The PDK used here is ASAP7 with modified .lib files: the timing, capacitance and power values were changed, while the .lef, .gds and wire RC files are unchanged. All results below are for the modified .lib, and differ from what the original PDK gives.

--- config.mk ---
export PLATFORM = asap7
export DESIGN_NAME = instr_frame_buffer
export DESIGN_NICKNAME = d
export VERILOG_FILES = /design/src/rtl/proctypes.sv /design/src/rtl/instr_ring_ram.sv /design/src/rtl/instr_frame_buffer.sv
export SDC_FILE = /design/constraint.sdc
export NUM_CORES = 2
export LEC_CHECK = 0
export BUFFER_PORTS_ARGS = -buffer_cell BUFx4_ASAP7_75t_R
export CAP_MARGIN = 30
export CORE_MARGIN = 1
export CORE_UTILIZATION = 51
export CORNER = TC
export CTS_CLUSTER_DIAMETER = 10
export DETAILED_ROUTE_END_ITERATION = 8
export GPL_TIMING_DRIVEN = 0
export PLACE_DENSITY = 0.68
export SLEW_MARGIN = 20
export SYNTH_ARGS = -nofsm -noshare
export SYNTH_HDL_FRONTEND = slang
export SYNTH_SLANG_ARGS = --single-unit
export TC_NLDM_LIB_FILES = /design/modified/asap7sc7p5t_AO_RVT_TT_nldm_211120.lib /design/modified/asap7sc7p5t_INVBUF_RVT_TT_nldm_220122.lib /design/modified/asap7sc7p5t_OA_RVT_TT_nldm_211120.lib /design/modified/asap7sc7p5t_SIMPLE_RVT_TT_nldm_211120.lib /design/modified/asap7sc7p5t_SEQ_RVT_TT_nldm_220123.lib
--- constraint.sdc ---
# times in ps, capacitances in fF
create_clock -name clk -period 580 [get_ports clk]
set_input_delay 174 -clock clk [delete_from_list [all_inputs] [get_ports clk]]
set_output_delay 174 -clock clk [all_outputs]
set_load 1 [all_outputs]
--- src/rtl/proctypes.sv ---
// rtl/proctypes.sv - processor-wide constants and the frame buffer state type
package proctypes;

  localparam int NUM_INSTRUCTIONS       = 16;
  localparam int NUM_INSTRUCTIONS_WIDTH = $clog2(NUM_INSTRUCTIONS);
  localparam int INSTR_W                = 32;

  typedef enum logic [1:0] {
    IDLE = 2'd0,
    RECV = 2'd1,
    DROP = 2'd2
  } FrameState;

endpackage

--- src/rtl/instr_ring_ram.sv ---
// rtl/instr_ring_ram.sv - simple dual-port ring storage with registered read port
module instr_ring_ram #(
  parameter int DEPTH = 64,
  parameter int WIDTH = 32
) (
  input  logic                     clk,
  input  logic                     rst,
  input  logic                     we,
  input  logic [$clog2(DEPTH)-1:0] waddr,
  input  logic [WIDTH-1:0]         wdata,
  input  logic                     re,
  input  logic [$clog2(DEPTH)-1:0] raddr,
  output logic [WIDTH-1:0]         rdata
);

  logic [WIDTH-1:0] mem_q [DEPTH];

  always_ff @(posedge clk) begin
    if (we) mem_q[waddr] <= wdata;
  end

  // Read register only updates on re, so it doubles as the held output stage.
  always_ff @(posedge clk) begin
    if (rst)     rdata <= '0;
    else if (re) rdata <= mem_q[raddr];
  end

endmodule

--- src/rtl/instr_frame_buffer.sv ---
// rtl/instr_frame_buffer.sv - frame-committing instruction buffer between checksum and parser
module instr_frame_buffer
  import proctypes::*;
#(
  parameter int DEPTH = 64
) (
  input  logic                              clk,
  input  logic                              rst,
  input  logic                              axiiv,
  input  logic [31:0]                       axiid,
  input  logic                              frame_done,
  input  logic                              frame_kill,
  output logic                              axiov,
  output logic [31:0]                       axiod,
  input  logic                              axior,
  output logic [NUM_INSTRUCTIONS_WIDTH-1:0] pc,
  output logic                              overflow,
  output logic [7:0]                        frames_dropped
);

  localparam int AW = $clog2(DEPTH);
  localparam int PW = AW + 1;

  FrameState state_q, state_d;
  logic [PW-1:0] wr_ptr_q, wr_ptr_d, cm_ptr_q, cm_ptr_d, rd_ptr_q, rd_ptr_d;
  logic          frame_done_q, frame_done_d;
  logic          axiov_q, axiov_d;
  logic [NUM_INSTRUCTIONS_WIDTH-1:0] pc_q, pc_d;
  logic          overflow_q, overflow_d;
  logic [7:0]    dropped_q, dropped_d;

  logic done_edge, full, wr_en, rollback, rd_en, xfer;

  always_comb begin
    state_d      = state_q;
    wr_ptr_d     = wr_ptr_q;
    cm_ptr_d     = cm_ptr_q;
    rd_ptr_d     = rd_ptr_q;
    frame_done_d = frame_done;
    overflow_d   = overflow_q;
    dropped_d    = dropped_q;
    pc_d         = pc_q;
    wr_en        = 1'b0;
    rollback     = 1'b0;
    done_edge    = frame_done & ~frame_done_q;
    full         = (wr_ptr_q - rd_ptr_q) == PW'(DEPTH);

    unique case (state_q)
      IDLE: begin
        if (axiiv) begin
          if (full) begin
            overflow_d = 1'b1;
            state_d    = DROP;
          end else begin
            wr_en   = 1'b1;
            state_d = RECV;
          end
        end
      end
      RECV: begin
        if (frame_kill) begin
          rollback = 1'b1;
        end else if (axiiv && full) begin
          overflow_d = 1'b1;
          if (done_edge) rollback = 1'b1;
          else           state_d  = DROP;
        end else begin
          wr_en = axiiv;
          // Commit includes a word written in this same cycle.
          if (done_edge) begin
            cm_ptr_d = wr_ptr_q + {{AW{1'b0}}, wr_en};
            state_d  = IDLE;
          end
        end
      end
      DROP: begin
        if (frame_kill || done_edge) rollback = 1'b1;
      end
      default: state_d = IDLE;
    endcase

    if (wr_en) wr_ptr_d = wr_ptr_q + 1'b1;
    if (rollback) begin
      wr_ptr_d = cm_ptr_q;
      state_d  = IDLE;
      if (dropped_q != 8'hff) dropped_d = dropped_q + 8'd1;
    end

    xfer    = axiov_q & axior;
    rd_en   = (rd_ptr_q != cm_ptr_q) && (!axiov_q || axior);
    axiov_d = rd_en | (axiov_q & ~axior);
    if (rd_en) rd_ptr_d = rd_ptr_q + 1'b1;
    if (xfer) begin
      if (pc_q == NUM_INSTRUCTIONS_WIDTH'(NUM_INSTRUCTIONS - 1)) pc_d = '0;
      else                                                      pc_d = pc_q + 1'b1;
    end
  end

  always_ff @(posedge clk) begin
    if (rst) begin
      state_q      <= IDLE;
      wr_ptr_q     <= '0;
      cm_ptr_q     <= '0;
      rd_ptr_q     <= '0;
      frame_done_q <= 1'b0;
      axiov_q      <= 1'b0;
      pc_q         <= '0;
      overflow_q   <= 1'b0;
      dropped_q    <= '0;
    end else begin
      state_q      <= state_d;
      wr_ptr_q     <= wr_ptr_d;
      cm_ptr_q     <= cm_ptr_d;
      rd_ptr_q     <= rd_ptr_d;
      frame_done_q <= frame_done_d;
      axiov_q      <= axiov_d;
      pc_q         <= pc_d;
      overflow_q   <= overflow_d;
      dropped_q    <= dropped_d;
    end
  end

  instr_ring_ram #(.DEPTH(DEPTH), .WIDTH(INSTR_W)) u_ring (
    .clk   (clk),
    .rst   (rst),
    .we    (wr_en),
    .waddr (wr_ptr_q[AW-1:0]),
    .wdata (axiid),
    .re    (rd_en),
    .raddr (rd_ptr_q[AW-1:0]),
    .rdata (axiod)
  );

  assign axiov          = axiov_q;
  assign pc             = pc_q;
  assign overflow       = overflow_q;
  assign frames_dropped = dropped_q;

endmodule

--- asap7_excerpts/config.mk ---
# Excerpt of asap7/config.mk
# A value set with ?= is a default, which the design's own settings replace.
export DONT_USE_CELLS          = *x1p*_ASAP7* *xp*_ASAP7*
export DONT_USE_CELLS          += SDF* ICG*
export MIN_ROUTING_LAYER       ?= M2
export MIN_CLK_ROUTING_LAYER   ?= M4
export MAX_ROUTING_LAYER       ?= M7
--- asap7_excerpts/tech.lef ---
# Excerpt of asap7/lef/asap7_tech_1x_201209.lef
LAYER M2
  TYPE ROUTING ;
  DIRECTION HORIZONTAL ;
  WIDTH 0.018 ;
  PITCH 0.045 0.036 ;
END M2
LAYER M3
  TYPE ROUTING ;
  DIRECTION VERTICAL ;
  PITCH 0.036 ;
  WIDTH 0.018 ;
END M3
LAYER M4
  TYPE ROUTING ;
  DIRECTION HORIZONTAL ;
  PITCH 0.048 ;
  WIDTH 0.024 ;
END M4
LAYER M5
  TYPE ROUTING ;
  DIRECTION VERTICAL ;
  PITCH 0.048 ;
  WIDTH 0.024 ;
END M5
LAYER M6
  TYPE ROUTING ;
  DIRECTION HORIZONTAL ;
  PITCH 0.064 ;
  WIDTH 0.032 ;
END M6
LAYER M7
  TYPE ROUTING ;
  DIRECTION VERTICAL ;
  PITCH 0.064 ;
  WIDTH 0.032 ;
  TYPE ROUTING ;
  DIRECTION VERTICAL ;
END M7
# Excerpt of asap7/lef/asap7sc7p5t_28_R_1x_220121a.lef
SITE asap7sc7p5t
  CLASS CORE ;
  SIZE 0.054 BY 0.270 ;
END asap7sc7p5t
--- asap7_excerpts/setRC.tcl ---
# Excerpt of asap7/setRC.tcl
# kohm/um and fF/um, for estimates until the routed wires are extracted.
set_layer_rc -layer M2 -resistance 4.62311E-02 -capacitance 1.84542E-01
set_layer_rc -layer M3 -resistance 3.63251E-02 -capacitance 1.53955E-01
set_layer_rc -layer M4 -resistance 2.03083E-02 -capacitance 1.89434E-01
set_layer_rc -layer M5 -resistance 1.93005E-02 -capacitance 1.71593E-01
set_layer_rc -layer M6 -resistance 1.18619E-02 -capacitance 1.76146E-01
set_layer_rc -layer M7 -resistance 1.25311E-02 -capacitance 1.47030E-01
set_wire_rc -signal -resistance 3.23151E-02 -capacitance 1.73323E-01
set_wire_rc -clock -resistance 5.13971E-02 -capacitance 1.44549E-01
--- asap7_excerpts/modified/cells.lib ---
/* modified .lib (not the original values) */
/* Excerpt of the modified library that the flow read. Cells: for some kinds of gate, the type with
   the most instances after synthesis. It also covers part of the worst setup path after synthesis.
   Delay tables are given for some arcs of that path, cut to the rows and columns near its slews and
   loads. Where several tables fit an arc's edges, the slowest sets its delay; tables that set no
   delay on this path are left out. Further tables are examples, with their first few index points
   only. Units and nominal conditions, the same in each file, are given once. Other cells,
   attributes and tables are omitted. */
/* /design/modified/asap7sc7p5t_AO_RVT_TT_nldm_211120.lib (modified) */
library (asap7sc7p5t_AO_RVT_TT_nldm_211120) {
  delay_model : table_lookup;
  capacitive_load_unit (1,ff);
  leakage_power_unit : "1pW";
  time_unit : "1ps";
  voltage_unit : "1V";
  nom_voltage : 0.7;
  lu_table_template (delay_template_7x7_x1) {
    variable_1 : input_net_transition;
    variable_2 : total_output_net_capacitance;
  }
  power_lut_template (power_template_7x7_x1) {
    variable_1 : input_transition_time;
    variable_2 : total_output_net_capacitance;
  }
  cell (AO21x1_ASAP7_75t_R) {
    area : 0.08748;
    leakage_power () {
      value : 154.093;
    }
    pin (Y) {
      direction : output;
      function : "(A1 * A2) + (B)";
      internal_power () {
        related_pin : "B";
        when : "(!A1 * !A2)";
        rise_power (power_template_7x7_x1) {
          index_1 ("5, 10, 20");
          index_2 ("0.72, 1.44, 2.88");
          values ( \
            "0.0849005, 0.0883058, 0.0910938", \
            "0.0814061, 0.0846191, 0.0875095", \
            "0.0779822, 0.0806901, 0.0843377" \
          );
        }
      }
    }
    pin (A1) {
      direction : input;
      capacitance : 0.583826;
      rise_capacitance : 0.583826;
      fall_capacitance : 0.574853;
    }
    pin (A2) {
      direction : input;
      capacitance : 0.598521;
      rise_capacitance : 0.598521;
      fall_capacitance : 0.59809;
    }
    pin (B) {
      direction : input;
      capacitance : 0.599274;
      rise_capacitance : 0.592735;
      fall_capacitance : 0.599274;
    }
  }
  cell (AO221x1_ASAP7_75t_R) {
    area : 0.1458;
    pin (Y) {
      direction : output;
      function : "(A1 * A2) + (B1 * B2) + (C)";
      timing () {
        related_pin : "C";
        timing_sense : positive_unate;
        timing_type : combinational;
        when : "(A1 * !A2 * B1 * !B2)";
        cell_fall (delay_template_7x7_x1) {
          index_1 ("10, 20, 40");
          index_2 ("0.72, 1.44");
          values ( \
            "30.5744, 34.1732", \
            "33.0316, 36.6469", \
            "37.7708, 41.3825" \
          );
        }
      }
    }
    pin (A1) {
      direction : input;
      capacitance : 0.495506;
      rise_capacitance : 0.488167;
      fall_capacitance : 0.495506;
    }
    pin (A2) {
      direction : input;
      capacitance : 0.459486;
      rise_capacitance : 0.457162;
      fall_capacitance : 0.459486;
    }
    pin (B1) {
      direction : input;
      capacitance : 0.543728;
      rise_capacitance : 0.543527;
      fall_capacitance : 0.543728;
    }
    pin (B2) {
      direction : input;
      capacitance : 0.509202;
      rise_capacitance : 0.509202;
      fall_capacitance : 0.503375;
    }
    pin (C) {
      direction : input;
      capacitance : 0.505741;
      rise_capacitance : 0.499015;
      fall_capacitance : 0.505741;
    }
  }
}
/* /design/modified/asap7sc7p5t_INVBUF_RVT_TT_nldm_220122.lib (modified) */
library (asap7sc7p5t_INVBUF_RVT_TT_nldm_211120) {
  lu_table_template (delay_template_7x7_x1) {
    variable_1 : input_net_transition;
    variable_2 : total_output_net_capacitance;
  }
  cell (BUFx2_ASAP7_75t_R) {
    area : 0.0729;
    leakage_power () {
      value : 231.924;
    }
    pin (Y) {
      direction : output;
      function : "A";
    }
    pin (A) {
      direction : input;
      capacitance : 0.528936;
      rise_capacitance : 0.528936;
      fall_capacitance : 0.528888;
    }
  }
  cell (BUFx6f_ASAP7_75t_R) {
    area : 0.1458;
    pin (Y) {
      direction : output;
      function : "A";
      timing () {
        related_pin : "A";
        timing_sense : positive_unate;
        timing_type : combinational;
        cell_fall (delay_template_7x7_x1) {
          index_1 ("5, 10, 20");
          index_2 ("2.88, 5.76, 11.52");
          values ( \
            "13.4774, 15.3887, 18.5845", \
            "15.0329, 16.9458, 20.1481", \
            "18.0713, 19.9571, 23.1597" \
          );
        }
      }
    }
    pin (A) {
      direction : input;
      capacitance : 1.19084;
      rise_capacitance : 1.18967;
      fall_capacitance : 1.19084;
    }
  }
  cell (INVx1_ASAP7_75t_R) {
    area : 0.04374;
    leakage_power () {
      value : 64.9717;
    }
    pin (Y) {
      direction : output;
      function : "!A";
      timing () {
        related_pin : "A";
        timing_sense : negative_unate;
        timing_type : combinational;
        cell_rise (delay_template_7x7_x1) {
          index_1 ("5, 10");
          index_2 ("0.72, 1.44");
          values ( \
            "6.69994, 9.54601", \
            "8.43838, 11.2674" \
          );
        }
      }
    }
    pin (A) {
      direction : input;
      capacitance : 0.8617;
      rise_capacitance : 0.8617;
      fall_capacitance : 0.861309;
    }
  }
}
/* /design/modified/asap7sc7p5t_OA_RVT_TT_nldm_211120.lib (modified) */
library (asap7sc7p5t_OA_RVT_TT_nldm_211120) {
  lu_table_template (delay_template_7x7_x1) {
    variable_1 : input_net_transition;
    variable_2 : total_output_net_capacitance;
  }
  cell (OA211x2_ASAP7_75t_R) {
    area : 0.11664;
    leakage_power () {
      value : 288.372;
    }
    pin (Y) {
      direction : output;
      function : "(A1 * B * C) + (A2 * B * C)";
      timing () {
        related_pin : "A2";
        timing_sense : positive_unate;
        timing_type : combinational;
        cell_rise (delay_template_7x7_x1) {
          index_1 ("20, 40, 80");
          index_2 ("1.44, 2.88, 5.76");
          values ( \
            "37.1883, 42.3578, 50.9014", \
            "44.1542, 49.2543, 57.8193", \
            "53.783, 59.0513, 67.7494" \
          );
        }
      }
    }
    pin (A1) {
      direction : input;
      capacitance : 0.614996;
      rise_capacitance : 0.608735;
      fall_capacitance : 0.614996;
    }
    pin (A2) {
      direction : input;
      capacitance : 0.651304;
      rise_capacitance : 0.65098;
      fall_capacitance : 0.651304;
    }
    pin (B) {
      direction : input;
      capacitance : 0.496203;
      rise_capacitance : 0.496203;
      fall_capacitance : 0.488312;
    }
    pin (C) {
      direction : input;
      capacitance : 0.509612;
      rise_capacitance : 0.509612;
      fall_capacitance : 0.498779;
    }
  }
}
/* /design/modified/asap7sc7p5t_SIMPLE_RVT_TT_nldm_211120.lib (modified) */
library (asap7sc7p5t_SIMPLE_RVT_TT_nldm_211120) {
  lu_table_template (delay_template_7x7_x1) {
    variable_1 : input_net_transition;
    variable_2 : total_output_net_capacitance;
  }
  power_lut_template (power_template_7x7_x1) {
    variable_1 : input_transition_time;
    variable_2 : total_output_net_capacitance;
  }
  cell (AND2x2_ASAP7_75t_R) {
    area : 0.08748;
    leakage_power () {
      value : 221.683;
    }
    pin (Y) {
      direction : output;
      function : "(A * B)";
      timing () {
        related_pin : "A";
        timing_sense : positive_unate;
        timing_type : combinational;
        cell_rise (delay_template_7x7_x1) {
          index_1 ("5, 10, 20");
          index_2 ("1.44, 2.88");
          values ( \
            "20.7989, 24.6342", \
            "22.0954, 25.9191", \
            "24.5663, 28.3835" \
          );
        }
      }
    }
    pin (A) {
      direction : input;
      capacitance : 0.517159;
      rise_capacitance : 0.517159;
      fall_capacitance : 0.50301;
    }
    pin (B) {
      direction : input;
      capacitance : 0.563165;
      rise_capacitance : 0.562847;
      fall_capacitance : 0.563165;
    }
  }
  cell (NAND2x1_ASAP7_75t_R) {
    area : 0.08748;
    leakage_power () {
      value : 227.176;
    }
    pin (Y) {
      direction : output;
      function : "(!A) + (!B)";
      timing () {
        related_pin : "B";
        timing_sense : negative_unate;
        timing_type : combinational;
        cell_fall (delay_template_7x7_x1) {
          index_1 ("10, 20, 40");
          index_2 ("0.72, 1.44, 2.88");
          values ( \
            "10.5054, 13.2541, 18.5947", \
            "13.1784, 16.9104, 22.892", \
            "16.6458, 21.8, 29.8856" \
          );
        }
      }
    }
    pin (A) {
      direction : input;
      capacitance : 1.39616;
      rise_capacitance : 1.39616;
      fall_capacitance : 1.3451;
    }
    pin (B) {
      direction : input;
      capacitance : 1.39637;
      rise_capacitance : 1.39427;
      fall_capacitance : 1.39637;
    }
  }
  cell (NOR2x1_ASAP7_75t_R) {
    area : 0.08748;
    leakage_power () {
      value : 233.058;
    }
    pin (Y) {
      direction : output;
      function : "(!A * !B)";
      internal_power () {
        related_pin : "B";
        rise_power (power_template_7x7_x1) {
          index_1 ("5, 10, 20");
          index_2 ("0.72, 1.44, 2.88");
          values ( \
            "0.216677, 0.220923, 0.223975", \
            "0.209807, 0.216342, 0.218154", \
            "0.205091, 0.208572, 0.212441" \
          );
        }
      }
    }
    pin (A) {
      direction : input;
      capacitance : 1.27173;
      rise_capacitance : 1.22395;
      fall_capacitance : 1.27173;
    }
    pin (B) {
      direction : input;
      capacitance : 1.29182;
      rise_capacitance : 1.29182;
      fall_capacitance : 1.28868;
    }
  }
  cell (NOR2x2_ASAP7_75t_R) {
    area : 0.1458;
    pin (Y) {
      direction : output;
      function : "(!A * !B)";
      timing () {
        related_pin : "B";
        timing_sense : negative_unate;
        timing_type : combinational;
        cell_rise (delay_template_7x7_x1) {
          index_1 ("20, 40");
          index_2 ("2.88, 5.76");
          values ( \
            "25.4559, 34.6424", \
            "32.5882, 44.4389" \
          );
        }
      }
    }
    pin (A) {
      direction : input;
      capacitance : 2.4521;
      rise_capacitance : 2.36555;
      fall_capacitance : 2.4521;
    }
    pin (B) {
      direction : input;
      capacitance : 2.60455;
      rise_capacitance : 2.60455;
      fall_capacitance : 2.59527;
    }
  }
  cell (OR3x1_ASAP7_75t_R) {
    area : 0.08748;
    leakage_power () {
      value : 186.706;
    }
    pin (Y) {
      direction : output;
      function : "(A) + (B) + (C)";
    }
    pin (A) {
      direction : input;
      capacitance : 0.757132;
      rise_capacitance : 0.757132;
      fall_capacitance : 0.754447;
    }
    pin (B) {
      direction : input;
      capacitance : 0.707919;
      rise_capacitance : 0.693431;
      fall_capacitance : 0.707919;
    }
    pin (C) {
      direction : input;
      capacitance : 0.708285;
      rise_capacitance : 0.692445;
      fall_capacitance : 0.708285;
    }
  }
  cell (OR3x2_ASAP7_75t_R) {
    area : 0.10206;
    pin (Y) {
      direction : output;
      function : "(A) + (B) + (C)";
      timing () {
        related_pin : "B";
        timing_sense : positive_unate;
        timing_type : combinational;
        cell_fall (delay_template_7x7_x1) {
          index_1 ("10, 20");
          index_2 ("2.88, 5.76");
          values ( \
            "56.9818, 66.5107", \
            "60.4011, 69.9499" \
          );
        }
      }
    }
    pin (A) {
      direction : input;
      capacitance : 0.757069;
      rise_capacitance : 0.757069;
      fall_capacitance : 0.756118;
    }
    pin (B) {
      direction : input;
      capacitance : 0.705423;
      rise_capacitance : 0.690868;
      fall_capacitance : 0.705423;
    }
    pin (C) {
      direction : input;
      capacitance : 0.743002;
      rise_capacitance : 0.728186;
      fall_capacitance : 0.743002;
    }
  }
  cell (XNOR2x1_ASAP7_75t_R) {
    area : 0.17496;
    pin (Y) {
      direction : output;
      function : "(A * B) + (!A * !B)";
      timing () {
        related_pin : "B";
        timing_sense : positive_unate;
        timing_type : combinational;
        when : "A";
        cell_rise (delay_template_7x7_x1) {
          index_1 ("40, 80, 160");
          index_2 ("0.72, 1.44");
          values ( \
            "43.2954, 46.7473", \
            "52.5983, 56.1766", \
            "65.3664, 69.1862" \
          );
        }
      }
    }
    pin (A) {
      direction : input;
      capacitance : 1.82347;
      rise_capacitance : 1.78363;
      fall_capacitance : 1.82347;
    }
    pin (B) {
      direction : input;
      capacitance : 1.81962;
      rise_capacitance : 1.80653;
      fall_capacitance : 1.81962;
    }
  }
  cell (XNOR2x2_ASAP7_75t_R) {
    area : 0.16038;
    leakage_power () {
      value : 335.883;
    }
    pin (Y) {
      direction : output;
      function : "(A * B) + (!A * !B)";
    }
    pin (A) {
      direction : input;
      capacitance : 1.16719;
      rise_capacitance : 1.16207;
      fall_capacitance : 1.16719;
    }
    pin (B) {
      direction : input;
      capacitance : 1.12842;
      rise_capacitance : 1.12842;
      fall_capacitance : 1.00292;
    }
  }
}
/* /design/modified/asap7sc7p5t_SEQ_RVT_TT_nldm_220123.lib (modified) */
library (asap7sc7p5t_SEQ_RVT_TT_nldm_220123) {
  lu_table_template (delay_template_7x7) {
    variable_1 : input_net_transition;
    variable_2 : total_output_net_capacitance;
  }
  power_lut_template (passive_power_template_7x1) {
    variable_1 : input_transition_time;
  }
  cell (DFFHQNx1_ASAP7_75t_R) {
    area : 0.2916;
    leakage_power () {
      value : 613.398;
    }
    pin (QN) {
      direction : output;
      function : "IQN";
      timing () {
        related_pin : "CLK";
        timing_sense : non_unate;
        timing_type : rising_edge;
        cell_rise (delay_template_7x7) {
          index_1 ("5, 10, 20");
          index_2 ("0.72, 1.44, 2.88");
          values ( \
            "49.6987, 54.864, 63.2766", \
            "51.528, 56.6991, 65.1135", \
            "54.9818, 60.1544, 68.5678" \
          );
        }
      }
    }
    pin (CLK) {
      direction : input;
      capacitance : 0.574431;
      rise_capacitance : 0.574105;
      fall_capacitance : 0.574431;
      internal_power () {
        when : "(!D * !QN)";
        fall_power (passive_power_template_7x1) {
          index_1 ("5, 10, 20");
          values ( \
            "0.70582, 0.701598, 0.694342" \
          );
        }
      }
    }
    pin (D) {
      direction : input;
      capacitance : 0.676175;
      rise_capacitance : 0.676175;
      fall_capacitance : 0.672404;
    }
    ff (IQN,IQNN) {
      clocked_on : "CLK";
      next_state : "!D";
    }
  }
}
The following results are with the modified .lib, not the original.
# [Word-level counts from Yosys, hierarchy flattened]
# Memories as Yosys holds them, arrays and structs flattened. A register that Yosys moved wholly into a read port is not among the register bits.
# Cells that the tools add are included.
[op_classes] eq_ne=12 addsub=6 reduce_logical=13 mux=27 bitwise=9
[op_table] op="$add A7 B1 Y7 const B" count=2
[op_table] op="$mux W1" count=14
[op_table] op="$mux W7" count=2
[op_table] op="$mux W2" count=6
[op_table] op="$reduce_and A5 Y1" count=2
[op_table] op="$add A8 B1 Y8 const B" count=1
[op_table] op="$ne A2 B2 Y1 const B" count=4
[op_table] op="$ne A8 B8 Y1 const B" count=1
[op_table] op="$add A7 B1 Y7" count=1
[op_table] op="$eq A7 B7 Y1 const B" count=1
[op_table] op="$ne A7 B7 Y1" count=1
[op_table] op="$sub A7 B7 Y7" count=1
[op_table] op="$ne A3 B3 Y1 const B" count=2
[op_table] op="$pmux W1 S2" count=3
[op_table] op="$pmux W2 S3" count=1
[op_table] op="$not A1 Y1" count=5
[op_table] op="$add A4 B1 Y4 const B" count=1
[op_table] op="$eq A4 B4 Y1 const B" count=1
[op_table] op="$mux W4" count=1
[op_table] op="$reduce_and A4 Y1" count=1
[op_table] op="$reduce_bool A2 Y1" count=2
[op_table] op="$and A1 B1 Y1" count=3
[op_table] op="$eq A2 B1 Y1 const B" count=1
[op_table] op="$eq A2 B2 Y1 const B" count=1
[op_table] op="other kinds (7)" count=9
[word_totals] out_inout_bits=46 ramBits=2048 wordCells=77 mem_count=1 inputBits=38 regBits=38
[mem_list] memory="u_ring.mem_q" words=64 width=32 read_ports=1 rd_clocked_by_memory_dff=1 write_ports=1 line="instr_ring_ram.sv:16" text="logic [WIDTH-1:0] mem_q [DEPTH];"

# [Depth between registers and ports, before layout]
[depth] word_depth=8 depth_mapped=12 depth_no_buf=7

# [Cells and area by module]
# From an unflattened synthesis, not the netlist that was laid out.
[unflattened] cells_unflattened=11125 hier_area_um2=1432.354
[modules_own_cells] module="instr_ring_ram" instances=1 cells_each=10870 area_each_um2=1399.753
[modules_own_cells] module="instr_frame_buffer" instances=1 cells_each=255 area_each_um2=32.601

# [Worst setup path after synthesis]
# OpenSTA, ideal clock, no wires.
[synth_path] path_kind="input port to flip-flop" start="input axiiv" end="register wr_ptr_q[6]" n_path_buf=2 required_ps=558.1 setup_time_ps=21.9 slack_ps=105.1 path_stages=8 t_arrival_ps=453.0 cell_sequence="BUFx2 -> NAND2x1 -> AO221x1 -> BUFx6f -> OR3x2 -> NOR2x2 -> XNOR2x1 -> OA211x2"
[synth_via] elab_chain_len=5
[synth_lines] element="start: declaration" line="instr_frame_buffer.sv:9" text="input logic axiiv,"
[synth_lines] element="$logic_and A1 B1 Y1" line="instr_frame_buffer.sv:63" text="end else if (axiiv && full) begin"
[synth_lines] element="$mux W1" line="instr_frame_buffer.sv:63"
[synth_lines] element="$mux W1" line="instr_frame_buffer.sv:61" text="if (frame_kill) begin"
[synth_lines] element="$pmux W1 S2" line="instr_frame_buffer.sv:48" text="unique case (state_q)"
[synth_lines] element="$mux W7 / $reduce_bool A2 Y1 (equally long branches)"
[synth_lines] element="end signal: assignment" line="instr_frame_buffer.sv:112" text="wr_ptr_q <= wr_ptr_d;"
[synth_lines] element="end: declaration" line="instr_frame_buffer.sv:25" text="logic [PW-1:0] wr_ptr_q, wr_ptr_d, cm_ptr_q, cm_ptr_d, rd_ptr_q, rd_ptr_d;"
# Several ways; a longest one is shown, not always the timed one.
# A chain may end at the register's enable or synchronous reset.

# [Final worst setup path]
[layout_path] start="register rd_ptr_q[0]" end="register u_ring.rdata[7] (read register of u_ring.mem_q)"
[layout_via] elab_chain_len=2
[layout_lines] element="start: declaration" line="instr_frame_buffer.sv:25"
[layout_lines] element="start signal: assignment" line="instr_frame_buffer.sv:114" text="rd_ptr_q <= rd_ptr_d;"
[layout_lines] element="$ne A7 B7 Y1" line="instr_frame_buffer.sv:90" text="rd_en = (rd_ptr_q != cm_ptr_q) && (!axiov_q || axior);"
[layout_lines] element="$logic_and A1 B1 Y1" line="instr_frame_buffer.sv:90"
[layout_lines] element="end: declaration" line="instr_ring_ram.sv:13" text="output logic [WIDTH-1:0] rdata"
# Several ways; a longest one is shown, not always the timed one.

# [Use of the excerpt's cells after synthesis]
[synth_cell_usage] lib_cell="AO21x1" count=2730 total_area_um2=238.820
[synth_cell_usage] lib_cell="DFFHQNx1" count=2118 total_area_um2=617.609
[synth_cell_usage] lib_cell="NOR2x1" count=2053 total_area_um2=179.596
[synth_cell_usage] lib_cell="BUFx2" count=804 total_area_um2=58.612
[synth_cell_usage] lib_cell="AND2x2" count=716 total_area_um2=62.636
[synth_cell_usage] lib_cell="OA211x2" count=444 total_area_um2=51.788
[synth_cell_usage] lib_cell="INVx1" count=361 total_area_um2=15.790
[synth_cell_usage] lib_cell="NAND2x1" count=341 total_area_um2=29.831
[synth_cell_usage] lib_cell="OR3x1" count=158 total_area_um2=13.822
[synth_cell_usage] lib_cell="AO221x1" count=33 total_area_um2=4.811
[synth_cell_usage] lib_cell="BUFx6f" count=32 total_area_um2=4.666
[synth_cell_usage] lib_cell="XNOR2x2" count=20 total_area_um2=3.208
[synth_cell_usage] lib_cell="XNOR2x1" count=6 total_area_um2=1.050
[synth_cell_usage] lib_cell="NOR2x2" count=1 total_area_um2=0.146
[synth_cell_usage] lib_cell="OR3x2" count=1 total_area_um2=0.102
[synth_cell_usage] lib_cell="types not in the excerpt (26)" count=1012 total_area_um2=112.762
[synth_cell_usage] lib_cell="total" count=10830 total_area_um2=1395.248

# [Worst setup path after synthesis, arc by arc]
# OpenSTA, ideal clock, no wires.
[synth_launch] path_kind="input port to flip-flop" port_arrival_ps=174.0
[synth_path_arcs] lib_cell="BUFx2" pins="A -> Y" edge_in_out="rise -> rise" in_slew_ps=0.0 load_cap_fF=7.43 arc_delay_ps=23.9
[synth_path_arcs] lib_cell="NAND2x1" pins="B -> Y" edge_in_out="rise -> fall" in_slew_ps=30.7 load_cap_fF=0.51 arc_delay_ps=13.7
[synth_path_arcs] lib_cell="AO221x1" pins="C -> Y" edge_in_out="fall -> fall" in_slew_ps=15.5 load_cap_fF=1.19 arc_delay_ps=34.3
[synth_path_arcs] lib_cell="BUFx6f" pins="A -> Y" edge_in_out="fall -> fall" in_slew_ps=15.4 load_cap_fF=10.72 arc_delay_ps=21.3
[synth_path_arcs] lib_cell="OR3x2" pins="B -> Y" edge_in_out="fall -> fall" in_slew_ps=14.4 load_cap_fF=4.26 arc_delay_ps=63.1
[synth_path_arcs] lib_cell="NOR2x2" pins="B -> Y" edge_in_out="fall -> rise" in_slew_ps=34.9 load_cap_fF=4.64 arc_delay_ps=37.6
[synth_path_arcs] lib_cell="XNOR2x1" pins="B -> Y" edge_in_out="rise -> rise" in_slew_ps=48.1 load_cap_fF=0.65 arc_delay_ps=44.9
[synth_path_arcs] lib_cell="OA211x2" pins="A2 -> Y" edge_in_out="rise -> rise" in_slew_ps=36.7 load_cap_fF=0.68 arc_delay_ps=40.3
[synth_capture] t_arrival_ps=453.0 required_ps=558.1 slack_ps=105.1

The following results are with the modified .lib, not the original.
==> flow_summary.yaml <==
critical_path:
  reg2reg_slack_ps: -39
  cp_common_cell: "BUFx2"
  cp-startpoint: "rd_ptr_q[0]"
  cpPeakStageDelay_ps: 68
  crit_buf_inv: 5
  crit_arrival_ps: 715
  crit_required_ps: 676
  crit_path_end: "u_ring.rdata[7]"
  r2r_start: "rd_ptr_q[0]"
  critical-path-top-delay-family: "buffers and inverters"
  worst-path-stages: 10
  critPathLaunchType: "flop"
  path_class: "reg -> reg"
  r2r-end: "u_ring.rdata[7]"
  path_max_fanout: 10
  cp-end-kind: "flop"
  path_cells: "BUFx6f > BUFx2 > BUFx2 > BUFx3 > BUFx2 > OA211x2 > OR4x1 > AO221x1 > AOI21x1 > AOI221x1"
  r2r_cells: 10
  slowest_stage: "OA211x2"
routing:
  route.antenna.remaining_nets: 0
  first_pass_iters: 6
  avgViaCountPerCell: 10.8
  drt-total-wl_mm: 72.3
  num_vias: 126000
  drc: 0
  wl_per_cell_um: 6.18
  drt_iter0_drc: 4062
floorplan:
  core_area_um2: 2720
  num_rows: 193
  die_h_um: 54.3
  initial_core_util_pct: 51.2
  die_x_um: 54.3
  die_area_um2: 2950
  ios: 84
placement:
  dpl.hpwl_mm: 50.3
  post-place-ws_ps: -115
  placed_area_um2: 1420
  gp_routability_congestion: 0.800
  portBuffers: 49
cts:
  cts_tree: "built"
  numCtsBuffers: 140
  cts-root-buf: "BUFx16f"
  path_clk_slew_ps: 15
  cts_sinks: 2118
  clk_path_buf_depth: 4
  cts_max_level: 4
  clk-insertion-delay-late_ps: 114
sta:
  fmax_mhz: 1610
  hold_violations: 0
  fin_ws_ps: -39.4
  post-route-period-util_pct: 107
  finalMaxSlewViolations: 0
  fin_hold_ws_ps: 63.8
  fin_skew_ps: 15.8
  setup_viol: 47
  worstMarginPinSlew_ps: 269
  rsz0062_at_grt: "no"
  fin_crit_ps: 619
  slew_headroom_pct: 16.0
global_route:
  grt_pass1_wl_mm: 88.5
  grt_max_degree: 24
  grt_overflow_total: 0
  track_usage_pct: 27.9
  grt_pass1_vias: 94300
job:
  cap_violations: 0
yosys:
  synthesis.nets: 10900
  ys_types: 41
  synth.cell_area_um2: 1400
  async_flop_share_pct: 0
  yosys.cell_count.top_type: "AO21x1"
  netlist.area_leader.share_pct: 44.3
  ys_seq_elements: 2118
  synthCells: 10800
  yosysWarningCount: 1
  ys_seq_area_share_pct: 44.3
  synthFlopType: "DFFHQNx1"
  yosysTopAreaCell: "DFFHQNx1"
  synth_area_leaders: "DFFHQNx1 (44%), AO21x1 (17%), NOR2x1 (13%), AND2x2 (4.5%), BUFx2 (4.2%)"
  ys_top_cells_by_count: "AO21x1 (2730), DFFHQNx1 (2118), NOR2x1 (2053)"
  syn_avg_cell_area_um2: 0.129
layout:
  syn_to_final_growth_pct: 7.09
  drive_gt1_share_pct: 25.4
  stdcell_area_um2: 1490
  layout.nets: 11100
  fillCellCount: 13800
  diodes: 0
power:
  totalPowerFinal_mw: 18.0
  leakage_nw: 3100
  ir_worst_vdd_mv: 5.10
  p_per_area_nw_per_um2: 12000
hold_path:
  hp-start: "frames_dropped[3]"
  hp-class: "reg -> reg"
outcome:
  violations: "negative setup slack"
  status: "finished, violations left"
final cells by class:
| type | instances | area [um^2] | area share (%) |
|---|---|---|---|
| timing repair buffer | 57 | 5.99 | 0.401 |
| sequential | 2118 | 618 | 41.3 |
| clock buffer | 194 | 69.3 | 4.64 |
| tap | 581 | 16.9 | 1.13 |
| multi-input combinational | 7270 | 676 | 45.3 |
| buffer | 1078 | 87.6 | 5.86 |
| inverter | 363 | 16.0 | 1.07 |
| clock inverter | 38 | 4.48 | 0.300 |
report_power, final:
group          internal (mW)  leakage [nW]  switching, mW
Sequential              6.50          1220          0.485
Clock                   3.31           194           1.95
Combinational           2.03          1690           3.69
flip-flops by register name (all words and copies together) (netlist names), 2 cells and up:
register,cells
u_ring.mem_q,2048
u_ring.rdata,32
frames_dropped,8
cm_ptr_q,7
rd_ptr_q,7
wr_ptr_q,7
pc,4
state_q,2
worst min-delay path by stage:
stage,endpoint,cells past startpoint
global placement,frames_dropped[3],1
global route,frames_dropped[3],1
finish,frames_dropped[3],1
detailed placement,frames_dropped[3],1
floorplan,frames_dropped[3],1
CTS,frames_dropped[3],1
kinds of logic (layout without fill, tap and decap cells):
family / count (synthesis) / in the layout / share of synthesized area (%)
and+or+nand+nor: 3556 / 3556 / 22.4
xor gates and xnor gates: 30 / 30 / 0.351
AOI/OAI and AO/OA: 3684 / 3684 / 25.6
DFF: 2118 / 2118 / 44.3
buffers and inverters: 1442 / 1730 / 7.35
metal layers:
metal | track usage [%] | routed length [um] | share of wire, %
M7 | 0.121 | 33 | 0.046
M6 | 0.563 | 739 | 1.0
M5 | 15.4 | 7110 | 9.8
M4 | 24.6 | 18000 | 25
M3 | 48.2 | 28800 | 40
M2 | 51.4 | 17600 | 24
layout by cell type, fill, tap and decap left out, types with 19 or more instances in the layout:
master    instances
OR3x1           157
AOI211x1         19
AND3x1           59
BUFx2           750
AND2x2          713
AO221x1          33
BUFx24          125
OA211x2         444
BUFx4f           82
DFFHQNx1       2117
XNOR2x2          20
OA21x2           82
INVx1           360
AO22x1          202
INVx2            21
BUFx16f          31
BUFx6f           54
NOR2x1         2051
AO21x1         2730
OR2x2           129
BUFx4            69
BUFx3           216
OR4x1            66
NAND2x1         340
OAI21x1          75
repair_timing:
| action | in CTS | in global routing |
|---|---|---|
| resized for setup | 56 | 28 |
| endpoints found under the setup margin | 58 | 28 |
| pin swaps | 0 | 3 |
| hold buffers | 0 | 0 |
| setup buffers | 0 | 1 |
metrics by stage:
step                      util [%]  setup TNS (ps)  instances
after global placement        52.0          -21571      11500
after CTS                     54.8           -1.82      11700
final                         54.9            -759      11700
after global routing          54.9               0      11700
after detailed placement      52.1           -6594      11500
after floorplan                  -               0      10800
worst reg2reg max path: stages (launching register included):
cell and delay [ps]:
DFFHQNx1 64, BUFx6f 26, BUFx2 63, BUFx2 69, BUFx3 69, BUFx2 57, OA211x2 98, OR4x1 66
AO221x1 55, AOI21x1 23, AOI221x1 20
Power figures use the tool's default switching activity.
